===== src/rtl/uart_rx_packer.sv =====
// 8N1 UART receiver (16x oversampling) packing N_BIT/8 bytes LSB-first into one word; valid rises 1 clk after final stop sample.
// Holds a single word: a completed word while one is pending (and not acked that cycle) is dropped with an overrun pulse.
`timescale 1ns/1ps
module uart_rx_packer #(
  parameter int BAUDRATE   = 115200,
  parameter int CLK_PERIOD = 100000000,
  parameter int N_BIT      = 8
) (
  input  logic             clk,
  input  logic             reset,
  input  logic             rx,
  output logic [N_BIT-1:0] data_out,
  output logic             data_valid,
  input  logic             data_ack,
  output logic             frame_err,
  output logic             overrun
);
  localparam int DIV = CLK_PERIOD / (BAUDRATE * 16);
  localparam int DW  = (DIV > 1) ? $clog2(DIV) : 1;
  localparam int NB  = N_BIT / 8;
  localparam int IW  = (NB > 1) ? $clog2(NB) : 1;

  typedef enum logic [2:0] {IDLE, START, DATA, STOP, BRK} state_e;

  state_e           state_q, state_d;
  logic             rx_meta_q, rx_sync_q, rx_prev_q;
  logic [DW-1:0]    div_q;
  logic [3:0]       os_q, os_d;
  logic [2:0]       bit_q, bit_d;
  logic [7:0]       shift_q, shift_d;
  logic [IW-1:0]    idx_q, idx_d;
  logic [N_BIT-1:0] word_q, word_d;
  logic [N_BIT-1:0] dout_q, dout_d;
  logic             dvld_q, dvld_d;
  logic             ferr_q, ferr_d;
  logic             ovr_q, ovr_d;
  logic             tick;
  logic             done;

  assign tick = (div_q == DW'(DIV - 1));

  always_ff @(posedge clk or negedge reset) begin
    if (!reset) begin
      rx_meta_q <= 1'b1;
      rx_sync_q <= 1'b1;
      rx_prev_q <= 1'b1;
      div_q     <= '0;
      state_q   <= IDLE;
      os_q      <= '0;
      bit_q     <= '0;
      shift_q   <= '0;
      idx_q     <= '0;
      word_q    <= '0;
      dout_q    <= '0;
      dvld_q    <= 1'b0;
      ferr_q    <= 1'b0;
      ovr_q     <= 1'b0;
    end else begin
      rx_meta_q <= rx;
      rx_sync_q <= rx_meta_q;
      rx_prev_q <= rx_sync_q;
      div_q     <= tick ? '0 : div_q + DW'(1);
      state_q   <= state_d;
      os_q      <= os_d;
      bit_q     <= bit_d;
      shift_q   <= shift_d;
      idx_q     <= idx_d;
      word_q    <= word_d;
      dout_q    <= dout_d;
      dvld_q    <= dvld_d;
      ferr_q    <= ferr_d;
      ovr_q     <= ovr_d;
    end
  end

  always_comb begin
    state_d = state_q;
    os_d    = os_q;
    bit_d   = bit_q;
    shift_d = shift_q;
    idx_d   = idx_q;
    word_d  = word_q;
    dout_d  = dout_q;
    dvld_d  = dvld_q;
    ferr_d  = 1'b0;
    ovr_d   = 1'b0;
    done    = 1'b0;

    if (dvld_q && data_ack) dvld_d = 1'b0;

    case (state_q)
      IDLE: begin
        if (rx_prev_q && !rx_sync_q) begin
          state_d = START;
          os_d    = '0;
        end
      end
      START: begin
        if (tick) begin
          if (os_q == 4'd7) begin
            if (rx_sync_q) begin
              state_d = IDLE;
            end else begin
              state_d = DATA;
              os_d    = '0;
              bit_d   = '0;
            end
          end else begin
            os_d = os_q + 4'd1;
          end
        end
      end
      DATA: begin
        if (tick) begin
          os_d = os_q + 4'd1;
          if (os_q == 4'd15) begin
            shift_d = {rx_sync_q, shift_q[7:1]};
            bit_d   = bit_q + 3'd1;
            if (bit_q == 3'd7) state_d = STOP;
          end
        end
      end
      STOP: begin
        if (tick) begin
          os_d = os_q + 4'd1;
          if (os_q == 4'd15) begin
            if (rx_sync_q) begin
              state_d = IDLE;
              for (int k = 0; k < NB; k++) begin
                if (idx_q == IW'(k)) word_d[8*k +: 8] = shift_q;
              end
              if (idx_q == IW'(NB - 1)) begin
                idx_d = '0;
                done  = 1'b1;
              end else begin
                idx_d = idx_q + IW'(1);
              end
            end else begin
              // Bad stop bit poisons the whole word being assembled.
              ferr_d  = 1'b1;
              idx_d   = '0;
              state_d = BRK;
            end
          end
        end
      end
      BRK: begin
        if (rx_sync_q) state_d = IDLE;
      end
      default: state_d = IDLE;
    endcase

    if (done) begin
      if (!dvld_q || data_ack) begin
        dout_d = word_d;
        dvld_d = 1'b1;
      end else begin
        ovr_d = 1'b1;
      end
    end
  end

  assign data_out   = dout_q;
  assign data_valid = dvld_q;
  assign frame_err  = ferr_q;
  assign overrun    = ovr_q;
endmodule

===== config.mk =====
export PLATFORM = asap7
export DESIGN_NAME = uart_rx_packer
export DESIGN_NICKNAME = d
export VERILOG_FILES = /design/src/rtl/uart_rx_packer.sv
export SDC_FILE = /design/constraint.sdc
export NUM_CORES = 1
export LEC_CHECK = 0
export ABC_AREA = 1
export BUFFER_PORTS_ARGS = -buffer_cell BUFx2_ASAP7_75t_R
export CORE_MARGIN = 2.5
export CORE_UTILIZATION = 54
export CORNER = WC
export DETAILED_ROUTE_END_ITERATION = 12
export PLACE_DENSITY = 0.77
export SLEW_MARGIN = 30
export SYNTH_ARGS = -nofsm -noshare
export SYNTH_HDL_FRONTEND = slang
export SYNTH_SLANG_ARGS = --single-unit

===== constraint.sdc =====
# times in ps, capacitances in fF
create_clock -name clk -period 350 [get_ports clk]
set_clock_uncertainty 10 [all_clocks]
set_input_delay 70 -clock clk [delete_from_list [all_inputs] [get_ports clk]]
set_output_delay 70 -clock clk [all_outputs]
set_load 2 [all_outputs]

==> results of run 1 <==
-- cell families after synthesis --
kind of cell / Yosys count
buffers and inverters: 50
AND/OR/NAND/NOR: 69
XOR/XNOR: 4
AO/OA/AOI/OAI: 56
other: 1
flip-flops: 38
-- metal layers --
layer | vias to the layer above | GRT usage (%) | routed length (um)
M7 | - | 0 | 0
M6 | 0 | 0 | 0
M5 | 0 | 0.9913 | 9
M4 | 14 | 1.288 | 41
M3 | 92 | 9.297 | 295
M2 | 1175 | 9.940 | 208
M1 | 863 | - | -
-- stage by stage --
stage / util [%] / hold slack, ps / TNS (ps)
3_3_place_gp: 70.21 / 57.47 / -447.7
2_1_floorplan: - / 17.16 / -492.8
4_1_cts: 75.80 / 17.85 / -560.5
3_5_place_dp: 70.21 / 59.84 / -537.5
6_report: 76.32 / 17.47 / -611.2
5_1_grt: 76.32 / 16.00 / -1043
-- placed cells by master (no fill, tap or decap), types with 2 or more instances in the layout --
| cell | netlist | layout |
|---|---|---|
| AND2x4 | 1 | 2 |
| OR2x6 | 1 | 2 |
| AO21x1 | 3 | 3 |
| INVx3 | 0 | 2 |
| NAND3x1 | 6 | 5 |
| NOR2x2 | 4 | 5 |
| AND3x4 | 1 | 3 |
| NAND2x1 | 25 | 14 |
| BUFx3 | 1 | 8 |
| BUFx2 | 0 | 61 |
| OR3x1 | 3 | 3 |
| NOR2x1 | 15 | 14 |
| AOI21x1 | 2 | 2 |
| INVx1 | 37 | 32 |
| BUFx6f | 1 | 10 |
| TIEHIx1 | 1 | 38 |
| AND3x1 | 4 | 2 |
| AND2x2 | 4 | 3 |
| NAND2x2 | 2 | 13 |
| NAND3x2 | 1 | 3 |
| DFFASRHQNx1 | 38 | 38 |
| INVx2 | 5 | 9 |
| OAI21x1 | 46 | 46 |
| OA21x2 | 5 | 5 |
| XOR2x2 | 4 | 4 |
-- Yosys cell counts, drive strengths merged --
cell type	n
AND2	5
AND3	6
AO21	3
AOI21	2
BUF	6
DFFASRHQN	38
INV	44
NAND2	27
NAND3	7
NOR2	19
OA21	5
OAI21	46
OR2	2
OR3	3
TIEHI	1
XOR2	4
-- repair_timing --
action	in CTS	in global routing
endpoints found under the hold margin	17	0
gates resized for setup	23	0
pin swaps	16	6
setup endpoints to repair	30	31
hold buffers	3	0
setup buffers	9	4
cloned	1	0
-- state kept, by name (all words and copies together) (netlist names) --
register / flops
data_out: 8
shift_q: 8
div_q: 6
os_q: 4
bit_q: 3
state_q: 3
data_valid: 1
frame_err: 1
overrun: 1
rx_meta_q: 1
rx_prev_q: 1
rx_sync_q: 1
-- how the worst max path moves through the flow --
stage,endpoint
4_1_cts,data_out[6]$_DFFE_PN0P_
6_report,div_q[5]$_DFF_PN0_
2_1_floorplan,os_q[0]$_DFFE_PN0P_
3_5_place_dp,data_out[5]$_DFFE_PN0P_
3_3_place_gp,state_q[1]$_DFFE_PN0P_
5_1_grt,data_out[6]$_DFFE_PN0P_
-- cell type report --
type	instances	area [um2]
clock buffer	6	0.5395
clock inverter	1	0.07290
fill	281	13.24
inverter	44	2.231
multi-input combinational	130	15.82
sequential	38	14.41
tap	54	1.575
tie	38	1.662
timing repair buffer	75	6.357
-- power by group --
group	internal [W]	leakage, nW	total [W]	switching [W]
Clock	0.0000200	9.08	0.0000522	0.0000322
Sequential	0.0000719	75.8	0.0000759	0.00000387
Combinational	0.0000675	430	0.000153	0.0000849
Total	0.000159	515	0.000281	0.000121
==> results.tsv, run 1 <==
metric	value	unit
crit path cell chain	BUFx2, BUFx2, OR3x1, OR3x1, AOI21x1, OA21x2	
synth warn	1	
Tightest Pin Transition	149.8	ps
Mapped Area	32.19	um2
FF-to-FF path depth	6	
failing checks	setup timing	
CP startpoint kind	flip-flop	
Layout Nets	336	
#FFs+latches synth	38	
vias per cell	5.554	
Layout area overhead	32.52	%
CP delay by family, top	simple AND/OR/NAND/NOR gates	
# DRC	0	
non-filler cells, final	386	
RSZ-0062 raised after global routing	yes	
Inserted Diodes	0	
Root Buffer	BUFx2	
Yosys top cell area share	44.75	%
reg-to-reg startpoint	div_q[1]$_DFF_PN0_	
Final Hold Viols	0	
first-pass iteration count of the detailed router	2	
Stages on worst setup path	6	
post-route cell area	42.66	um2
Critical path buffers and inverters	2	
Worst Setup End Kind	flip-flop	
DIE HEIGHT	12.72	um
routed len/inst	1.435	um
CTS tree	done	
max_slew headroom	53.19	%
DP Area	39.25	um2
vias in the first global route	2004	
Core Area	55.90	um2
gpl congestion	0.5381	
TritonCTS Buffers	5	
total grt overflow	0	
Clock transition at path regs	53	ps
Peak Freq	2632	MHz
Setup Viol. Count Final	31	
crit-path max FO	3	
hpwl dp	426.6	um
initial DRC count	51	
main combinational cell family by area after synthesis	simple AND/OR/NAND/NOR gates	
PortBufs	14	
XOR/XNOR Fraction of Synth Area	1.993	%
HP Class	in2async	
Yosys top cell by area	DFFASRHQNx1	
via count	2144	
DP Cell Count	362	
Period minus WS final	380.0	ps
worst setup path start	div_q[1]$_DFF_PN0_	
Worst Path Required	392	ps
Synth Instances	218	
Num Clock Sinks	38	
die width	12.72	um
die area	161.8	um2
worst r2r dst	div_q[5]$_DFF_PN0_	
Initial Util	57.59	%
largest cells by area after synthesis	DFFASRHQNx1 (45%), OAI21x1 (17%), NAND2x1 (6.8%)	
peak per-stage delay on the critical path	109	ps
Pwr per Cell Area	6586	mW/mm2
Seq/Total Area, Yosys	44.75	%
CP max-delay cell	DFFASRHQNx1	
global-route wire length before repair	962	um
final worst slack	-30.01	ps
maximum VDD drop	2.506	mV
H-tree depth	2	
max-slew violations	0	
adder-cell share of the synthesized area	0	%
Post-Place Worst Slack	-23.42	ps
status	finished with violations	
FP Rows	27	
Crit Path Class	reg2reg	
Post-DRT Antenna Nets	0	
clock buffer depth	2	
CP Data Arrival Time	422	ps
post-route clock period utilization	108.6	%
static leakage	515.0	nW
share of cells above drive strength 1	40.66	%
Pwr Total	0.0002810	W
Compound-Gate Fraction of Synth Area	19.79	%
largest net degree at the start of global routing	22	
Distinct cells, synth	28	
worst skew pair latency	79	ps
Routed WL	554	um
Worst R2R Setup Slack	-30	ps
syn_area_per_cell	0.1477	um2
Ports	15	
Max-Cap Viols	0	
Total GRT Usage	4.467	%
post-synthesis simple-gate area fraction	22.69	%
Power figures use the tool's default switching activity.
==> inputs of run 2 (changes only) <==
Settings changed: PLACE_DENSITY 0.77 to unset, PLACE_DENSITY_LB_ADDON set to 0.08, REMOVE_ABC_BUFFERS set to 1.
==> run 2 against run 1 <==
The flow still finishes with violations (setup timing); worst hold slack gained 3.3 ps; die area unchanged; critical path type unchanged; register-to-register slack worse by 3 ps; sequential power about the same.
==> results.tsv, run 2 (synthesized netlist as in run 1, its figures left out) <==
metric	value	unit	change
M3 usage	8.652	%	-0.65 points
Setup Viol. Count Final	30		-3.2%
Initial Util	57.59	%	unchanged
die area	161.8	um2	unchanged
DP Area	39.40	um2	+0.37%
Post-Place Worst Slack	-28.88	ps	-5.460 ps
status	finished with violations		
Period minus WS final	383.0	ps	+2.947 ps
GRT Max-Usage Layer	M2		
routed len/inst	1.396	um	-2.7%
vias per cell	5.661		+1.9%
FF-to-FF path depth	8		+2
Final TNS setup	-678.5	ps	-67.32 ps
commonest non-fill, non-tap cell in the layout	BUFx2		
TritonCTS Buffers	5		unchanged
CP startpoint kind	flip-flop		
max_slew headroom	42.69	%	-11 points
Total GRT Usage	4.302	%	-0.16 points
share of cells above drive strength 1	38.51	%	-2.2 points
Critical path buffers and inverters	3		+1
CP max-delay cell	DFFASRHQNx1		
maximum VDD drop	2.584	mV	+3.1%
initial DRC count	58		+14%
largest net degree at the start of global routing	26		+18%
Routed WL	543	um	-2.0%
DP Cell Count	367		+1.4%
crit path cell chain	INVx2, NOR2x1, NAND3x1, BUFx3, OR3x1, BUFx6f, NAND2x1, OAI21x1		
final worst slack	-32.96	ps	-2.947 ps
Root Buffer	BUFx2		
hpwl dp	418.5	um	-1.9%
gpl congestion	0.5440		+1.1%
Stages on worst setup path	8		+2
non-filler cells, final	389		+0.78%
Inserted Diodes	0		unchanged
DIE HEIGHT	12.72	um	unchanged
vias in the first global route	2018		+0.70%
max-slew violations	0		unchanged
PortBufs	14		unchanged
first-pass iteration count of the detailed router	2		unchanged
Crit Path Class	reg2reg		
CP Data Arrival Time	423	ps	about the same
Ports	15		unchanged
post-route cell area	42.59	um2	-0.17%
commonest cells after routing, fill and taps aside	BUFx2 (64), OAI21x1 (46), DFFASRHQNx1 (38), TIEHIx1 (38), INVx1 (35)		
Pwr per Cell Area	6913	mW/mm2	+5.0%
RSZ-0062 raised after global routing	yes		
Worst Path Required	390	ps	-2 ps
crit-path max FO	8		+5
clock buffer depth	2		unchanged
Core Area	55.90	um2	unchanged
Post-DRT Antenna Nets	0		unchanged
Max-Cap Viols	0		unchanged
static leakage	517.2	nW	+0.42%
CP delay by family, top	simple AND/OR/NAND/NOR gates		
Peak Freq	2611	MHz	-0.77%
die width	12.72	um	unchanged
post-route clock period utilization	109.4	%	+0.84 points
HP Class	in2async		
Layout area overhead	32.29	%	
peak per-stage delay on the critical path	111	ps	+2 ps
via count	2202		+2.7%
Clock transition at path regs	59	ps	+7 ps
Final Hold Viols	0		unchanged
Tightest Pin Transition	183.4	ps	+33.61 ps
H-tree depth	2		unchanged
CTS tree	done		
worst skew pair latency	82	ps	+3 ps
Num Clock Sinks	38		unchanged
total grt overflow	0		unchanged
Layout Nets	338		+0.60%
FP Rows	27		unchanged
Worst Setup End Kind	flip-flop		
global-route wire length before repair	929	um	-3.4%
failing checks	setup timing		
M4 usage	1.531	%	+0.24 points
# DRC	0		unchanged
M2 global-route usage	9.529	%	-0.41 points
[run 2: cell count changes in the layout (fill, tap and decap cells not counted), moves of 2 or more]
| cell | previous run | this run |
|---|---|---|
| BUFx2 | 61 | 64 |
| BUFx3 | 8 | 6 |
| BUFx6f | 10 | 13 |
| INVx1 | 32 | 35 |
| INVx2 | 9 | 7 |
| INVx3 | 2 | 0 |
| NAND2x1 | 14 | 21 |
| NAND2x2 | 13 | 6 |
| NAND3x1 | 5 | 3 |
[run 2: path summary, 6_finish.rpt]
kind / from / to / slack [ps]
max: div_q[1]$_DFF_PN0_ / shift_q[4]$_DFFE_PN0P_ / -33
max in group asynchronous: reset / shift_q[7]$_DFFE_PN0P_ / 191
min: reset / div_q[1]$_DFF_PN0_ / 21
max reg2reg: div_q[1]$_DFF_PN0_ / shift_q[4]$_DFFE_PN0P_ / -33
min in group clk: data_ack / data_valid$_DFF_PN0_ / 22
min reg2reg: rx_meta_q$_DFF_PN1_ / rx_sync_q$_DFF_PN1_ / 60
[run 2: through the flow]
stage	total power (W)	hold slack (ps)	util [%]
4_1_cts	0.0002866	0.07340	74.49
5_1_grt	0.0003071	16.97	76.19
3_3_place_gp	0.0002171	58.27	70.47
2_1_floorplan	0.0001732	17.16	-
6_report	0.0002944	20.79	76.19
3_5_place_dp	0.0002184	60.25	70.47
[run 2: worst register-to-register path: cells and delay by family, from the launching register on]
kind                   cells  stage delay [ps]
AND/OR/NAND/NOR            4              120
flip-flops                 1              111
buffers and inverters      3               97
AO/OA/AOI/OAI              1               14
[run 2: layer usage]
layer	routed length, um	share of wire (%)
M2	205	38
M3	284	52
M4	41	7.6
M5	11	2.0
M6	0	0
M7	0	0
[run 2: layout make-up]
type	count	area (um2)
tap	54	1.575
multi-input combinational	129	15.22
tie	38	1.662
fill	286	13.31
clock inverter	1	0.08748
clock buffer	7	0.7436
sequential	38	14.41
timing repair buffer	78	6.721
inverter	44	2.172
[run 2: where the power goes]
| part | leakage, nW | switching [W] | internal (W) |
|---|---|---|---|
| Sequential | 75.8 | 0.00000390 | 0.0000719 |
| Clock | 13.7 | 0.0000343 | 0.0000295 |
| Combinational | 428 | 0.0000875 | 0.0000668 |
| Total | 517 | 0.000126 | 0.000168 |
[run 2: repair_timing]
item / 4_1_cts / 5_1_grt
setup buffers: 6 / 4
pin swaps: 6 / 12
hold endpoints to repair: 1 / 8
endpoints found under the setup margin: 29 / 31
hold buffers: 2 / 1
resized for setup: 14 / 11
gates cloned: 1 / 0
==> inputs of run 3 (changes only) <==
Settings changed: CORE_MARGIN 2.5 to unset, CORE_UTILIZATION 54 to 55, CTS_BUF_LIST set to BUFx2_ASAP7_75t_R BUFx4_ASAP7_75t_R BUFx8_ASAP7_75t_R.
==> run 3 against run 2 <==
Wire length fell by 7.2%; worst hold slack got worse by 11 ps; first-iteration DRC count fell by 83%; global-route usage grew 3.2 points; sequential power is essentially flat; highest routed layer unchanged; combinational power about the same; the flow still finishes with violations (setup timing); die area fell by 42%; register-to-register slack worse by 2 ps; fmax shrank 0.53%.
==> results.tsv, run 3 (synthesized netlist as in run 1, its figures left out) <==
metric	value	unit	change
Post-DRT Antenna Nets	0		unchanged
max_slew headroom	56.13	%	+13 points
Peak Freq	2597	MHz	-0.53%
die area	93.12	um2	-42%
Period minus WS final	385.0	ps	+2.059 ps
CP max-delay cell	DFFASRHQNx1		
Inserted Diodes	0		unchanged
# DRC	0		unchanged
gpl congestion	0.5244		-3.6%
DR WL M3	267	um	-6.0%
Crit Path Class	reg2reg		
Setup Viol. Count Final	31		+3.3%
first-pass iteration count of the detailed router	3		+1
Util after Layout	72.52	%	-3.7 points
CP startpoint kind	flip-flop		
via count	2114		-4.0%
DIE HEIGHT	9.650	um	-24%
peak per-stage delay on the critical path	111	ps	about the same
wl on M2	187	um	-8.8%
Core Area	57.56	um2	+3.0%
Layout area overhead	29.66	%	
FP Rows	28		+3.7%
Initial Util	55.93	%	-1.7 points
Num Clock Sinks	38		unchanged
Tightest Pin Transition	140.4	ps	-43.03 ps
Root Buffer	BUFx2		
global-route wire length before repair	862	um	-7.2%
CP Data Arrival Time	425	ps	+2 ps
post-route clock period utilization	110.0	%	+0.59 points
CTS tree	done		
crit path cell chain	INVx2, NOR2x1, NAND3x1, BUFx3, OR3x1, BUFx6f, NAND2x1, OAI21x1		
initial DRC count	10		-83%
Final Hold Viols	0		unchanged
Pwr per Cell Area	6768	mW/mm2	-2.1%
M4 WL	38	um	-7.3%
Worst Setup End Kind	flip-flop		
commonest cells after routing, fill and taps aside	BUFx2 (59), OAI21x1 (46), DFFASRHQNx1 (38), TIEHIx1 (38), INVx1 (35)		
maximum VDD drop	2.128	mV	-18%
Clock transition at path regs	56	ps	-3 ps
status	finished with violations		
static leakage	501.1	nW	-3.1%
total grt overflow	0		unchanged
die width	9.650	um	-24%
routed len/inst	1.299	um	-6.9%
worst skew pair latency	80	ps	about the same
Max-Cap Viols	0		unchanged
H-tree depth	2		unchanged
PortBufs	14		unchanged
Layout Nets	335		-0.89%
hpwl dp	389.6	um	-6.9%
share of cells above drive strength 1	36.45	%	-2.1 points
TritonCTS Buffers	5		unchanged
vias per cell	5.448		-3.7%
Total GRT Usage	7.465	%	+3.2 points
largest net degree at the start of global routing	20		-23%
final worst slack	-35.02	ps	-2.059 ps
vias in the first global route	2029		+0.55%
failing checks	setup timing		
max-slew violations	0		unchanged
Ports	15		unchanged
Post-Place Worst Slack	-40.42	ps	-11.54 ps
Routed WL	504	um	-7.2%
clock buffer depth	2		unchanged
RSZ-0062 raised after global routing	yes		
HP Class	in2async		
Worst Path Required	390	ps	about the same
commonest non-fill, non-tap cell in the layout	BUFx2		
crit-path max FO	8		unchanged
run 3: cell count changes in the layout (fill, tap and decap cells not counted), moves of 2 or more:
cell / change
NAND3x1: +2
BUFx6f: -2
BUFx3: +4
NAND2x2: -3
INVx3: +2
NAND3x2: -2
BUFx2: -5
NAND2x1: +3
run 3: per-stage QoR:
step                      cell area [um2]  instances  setup TNS [ps]   power, W  hold slack, ps
after floorplan                     32.53        249           -2078  0.0001732           17.16
after global placement              39.18        365          -526.0  0.0002127           59.11
after detailed placement            39.18        365          -682.5  0.0002136           61.97
after CTS                           40.72        382          -737.3  0.0002737           11.01
after global routing                41.74        388           -1138  0.0002937           8.496
final                               41.74        388          -779.2  0.0002825           9.329
run 3: final timing paths:
| path | start | endpoint | slack, ps | depth (start not counted) |
|---|---|---|---|---|
| min | reset | div_q[5]$_DFF_PN0_ | 9 | 2 |
| min in group clk | data_ack | data_valid$_DFF_PN0_ | 21 | 4 |
| max | div_q[1]$_DFF_PN0_ | shift_q[2]$_DFFE_PN0P_ | -35 | 8 |
| max reg2reg | div_q[1]$_DFF_PN0_ | shift_q[2]$_DFFE_PN0P_ | -35 | 8 |
| min reg2reg | rx_meta_q$_DFF_PN1_ | rx_sync_q$_DFF_PN1_ | 60 | 1 |
| max in group asynchronous | reset | shift_q[5]$_DFFE_PN0P_ | 202 | 3 |
run 3: timing repair:
action	4_1_cts	5_1_grt
setup buffers	6	7
gates cloned	0	0
pin swaps	4	7
gates resized for setup	6	11
hold endpoints to repair	15	0
hold buffers	3	0
setup endpoints to repair	27	31
run 3: per-layer routing:
metal	GRT usage, %	share of wire (%)	up-vias
M5	2.223	2.2	0
M4	2.313	7.5	11
M7	0	0	-
M6	0	0	0
M2	16.08	37	1170
M3	15.71	53	73
M1	-	-	860
run 3: final cells by class:
class / count / area, um2
tap: 56 / 1.633
fill: 328 / 15.82
timing repair buffer: 75 / 6.415
multi-input combinational: 129 / 14.77
sequential: 38 / 14.41
tie: 38 / 1.662
clock inverter: 2 / 0.1458
inverter: 44 / 2.172
clock buffer: 6 / 0.5395
run 3: report_power, final:
part | internal [W] | total, W | switching, W
Sequential | 0.0000719 | 0.0000758 | 0.00000378
Combinational | 0.0000672 | 0.000152 | 0.0000845
Clock | 0.0000209 | 0.0000547 | 0.0000337
run 3: worst max-delay path: cells and delay by family (launching register included):
family	cells	cell delay, ps
buffers and inverters	3	101
flip-flops	1	111
AO/OA/AOI/OAI	1	13
AND/OR/NAND/NOR	4	120
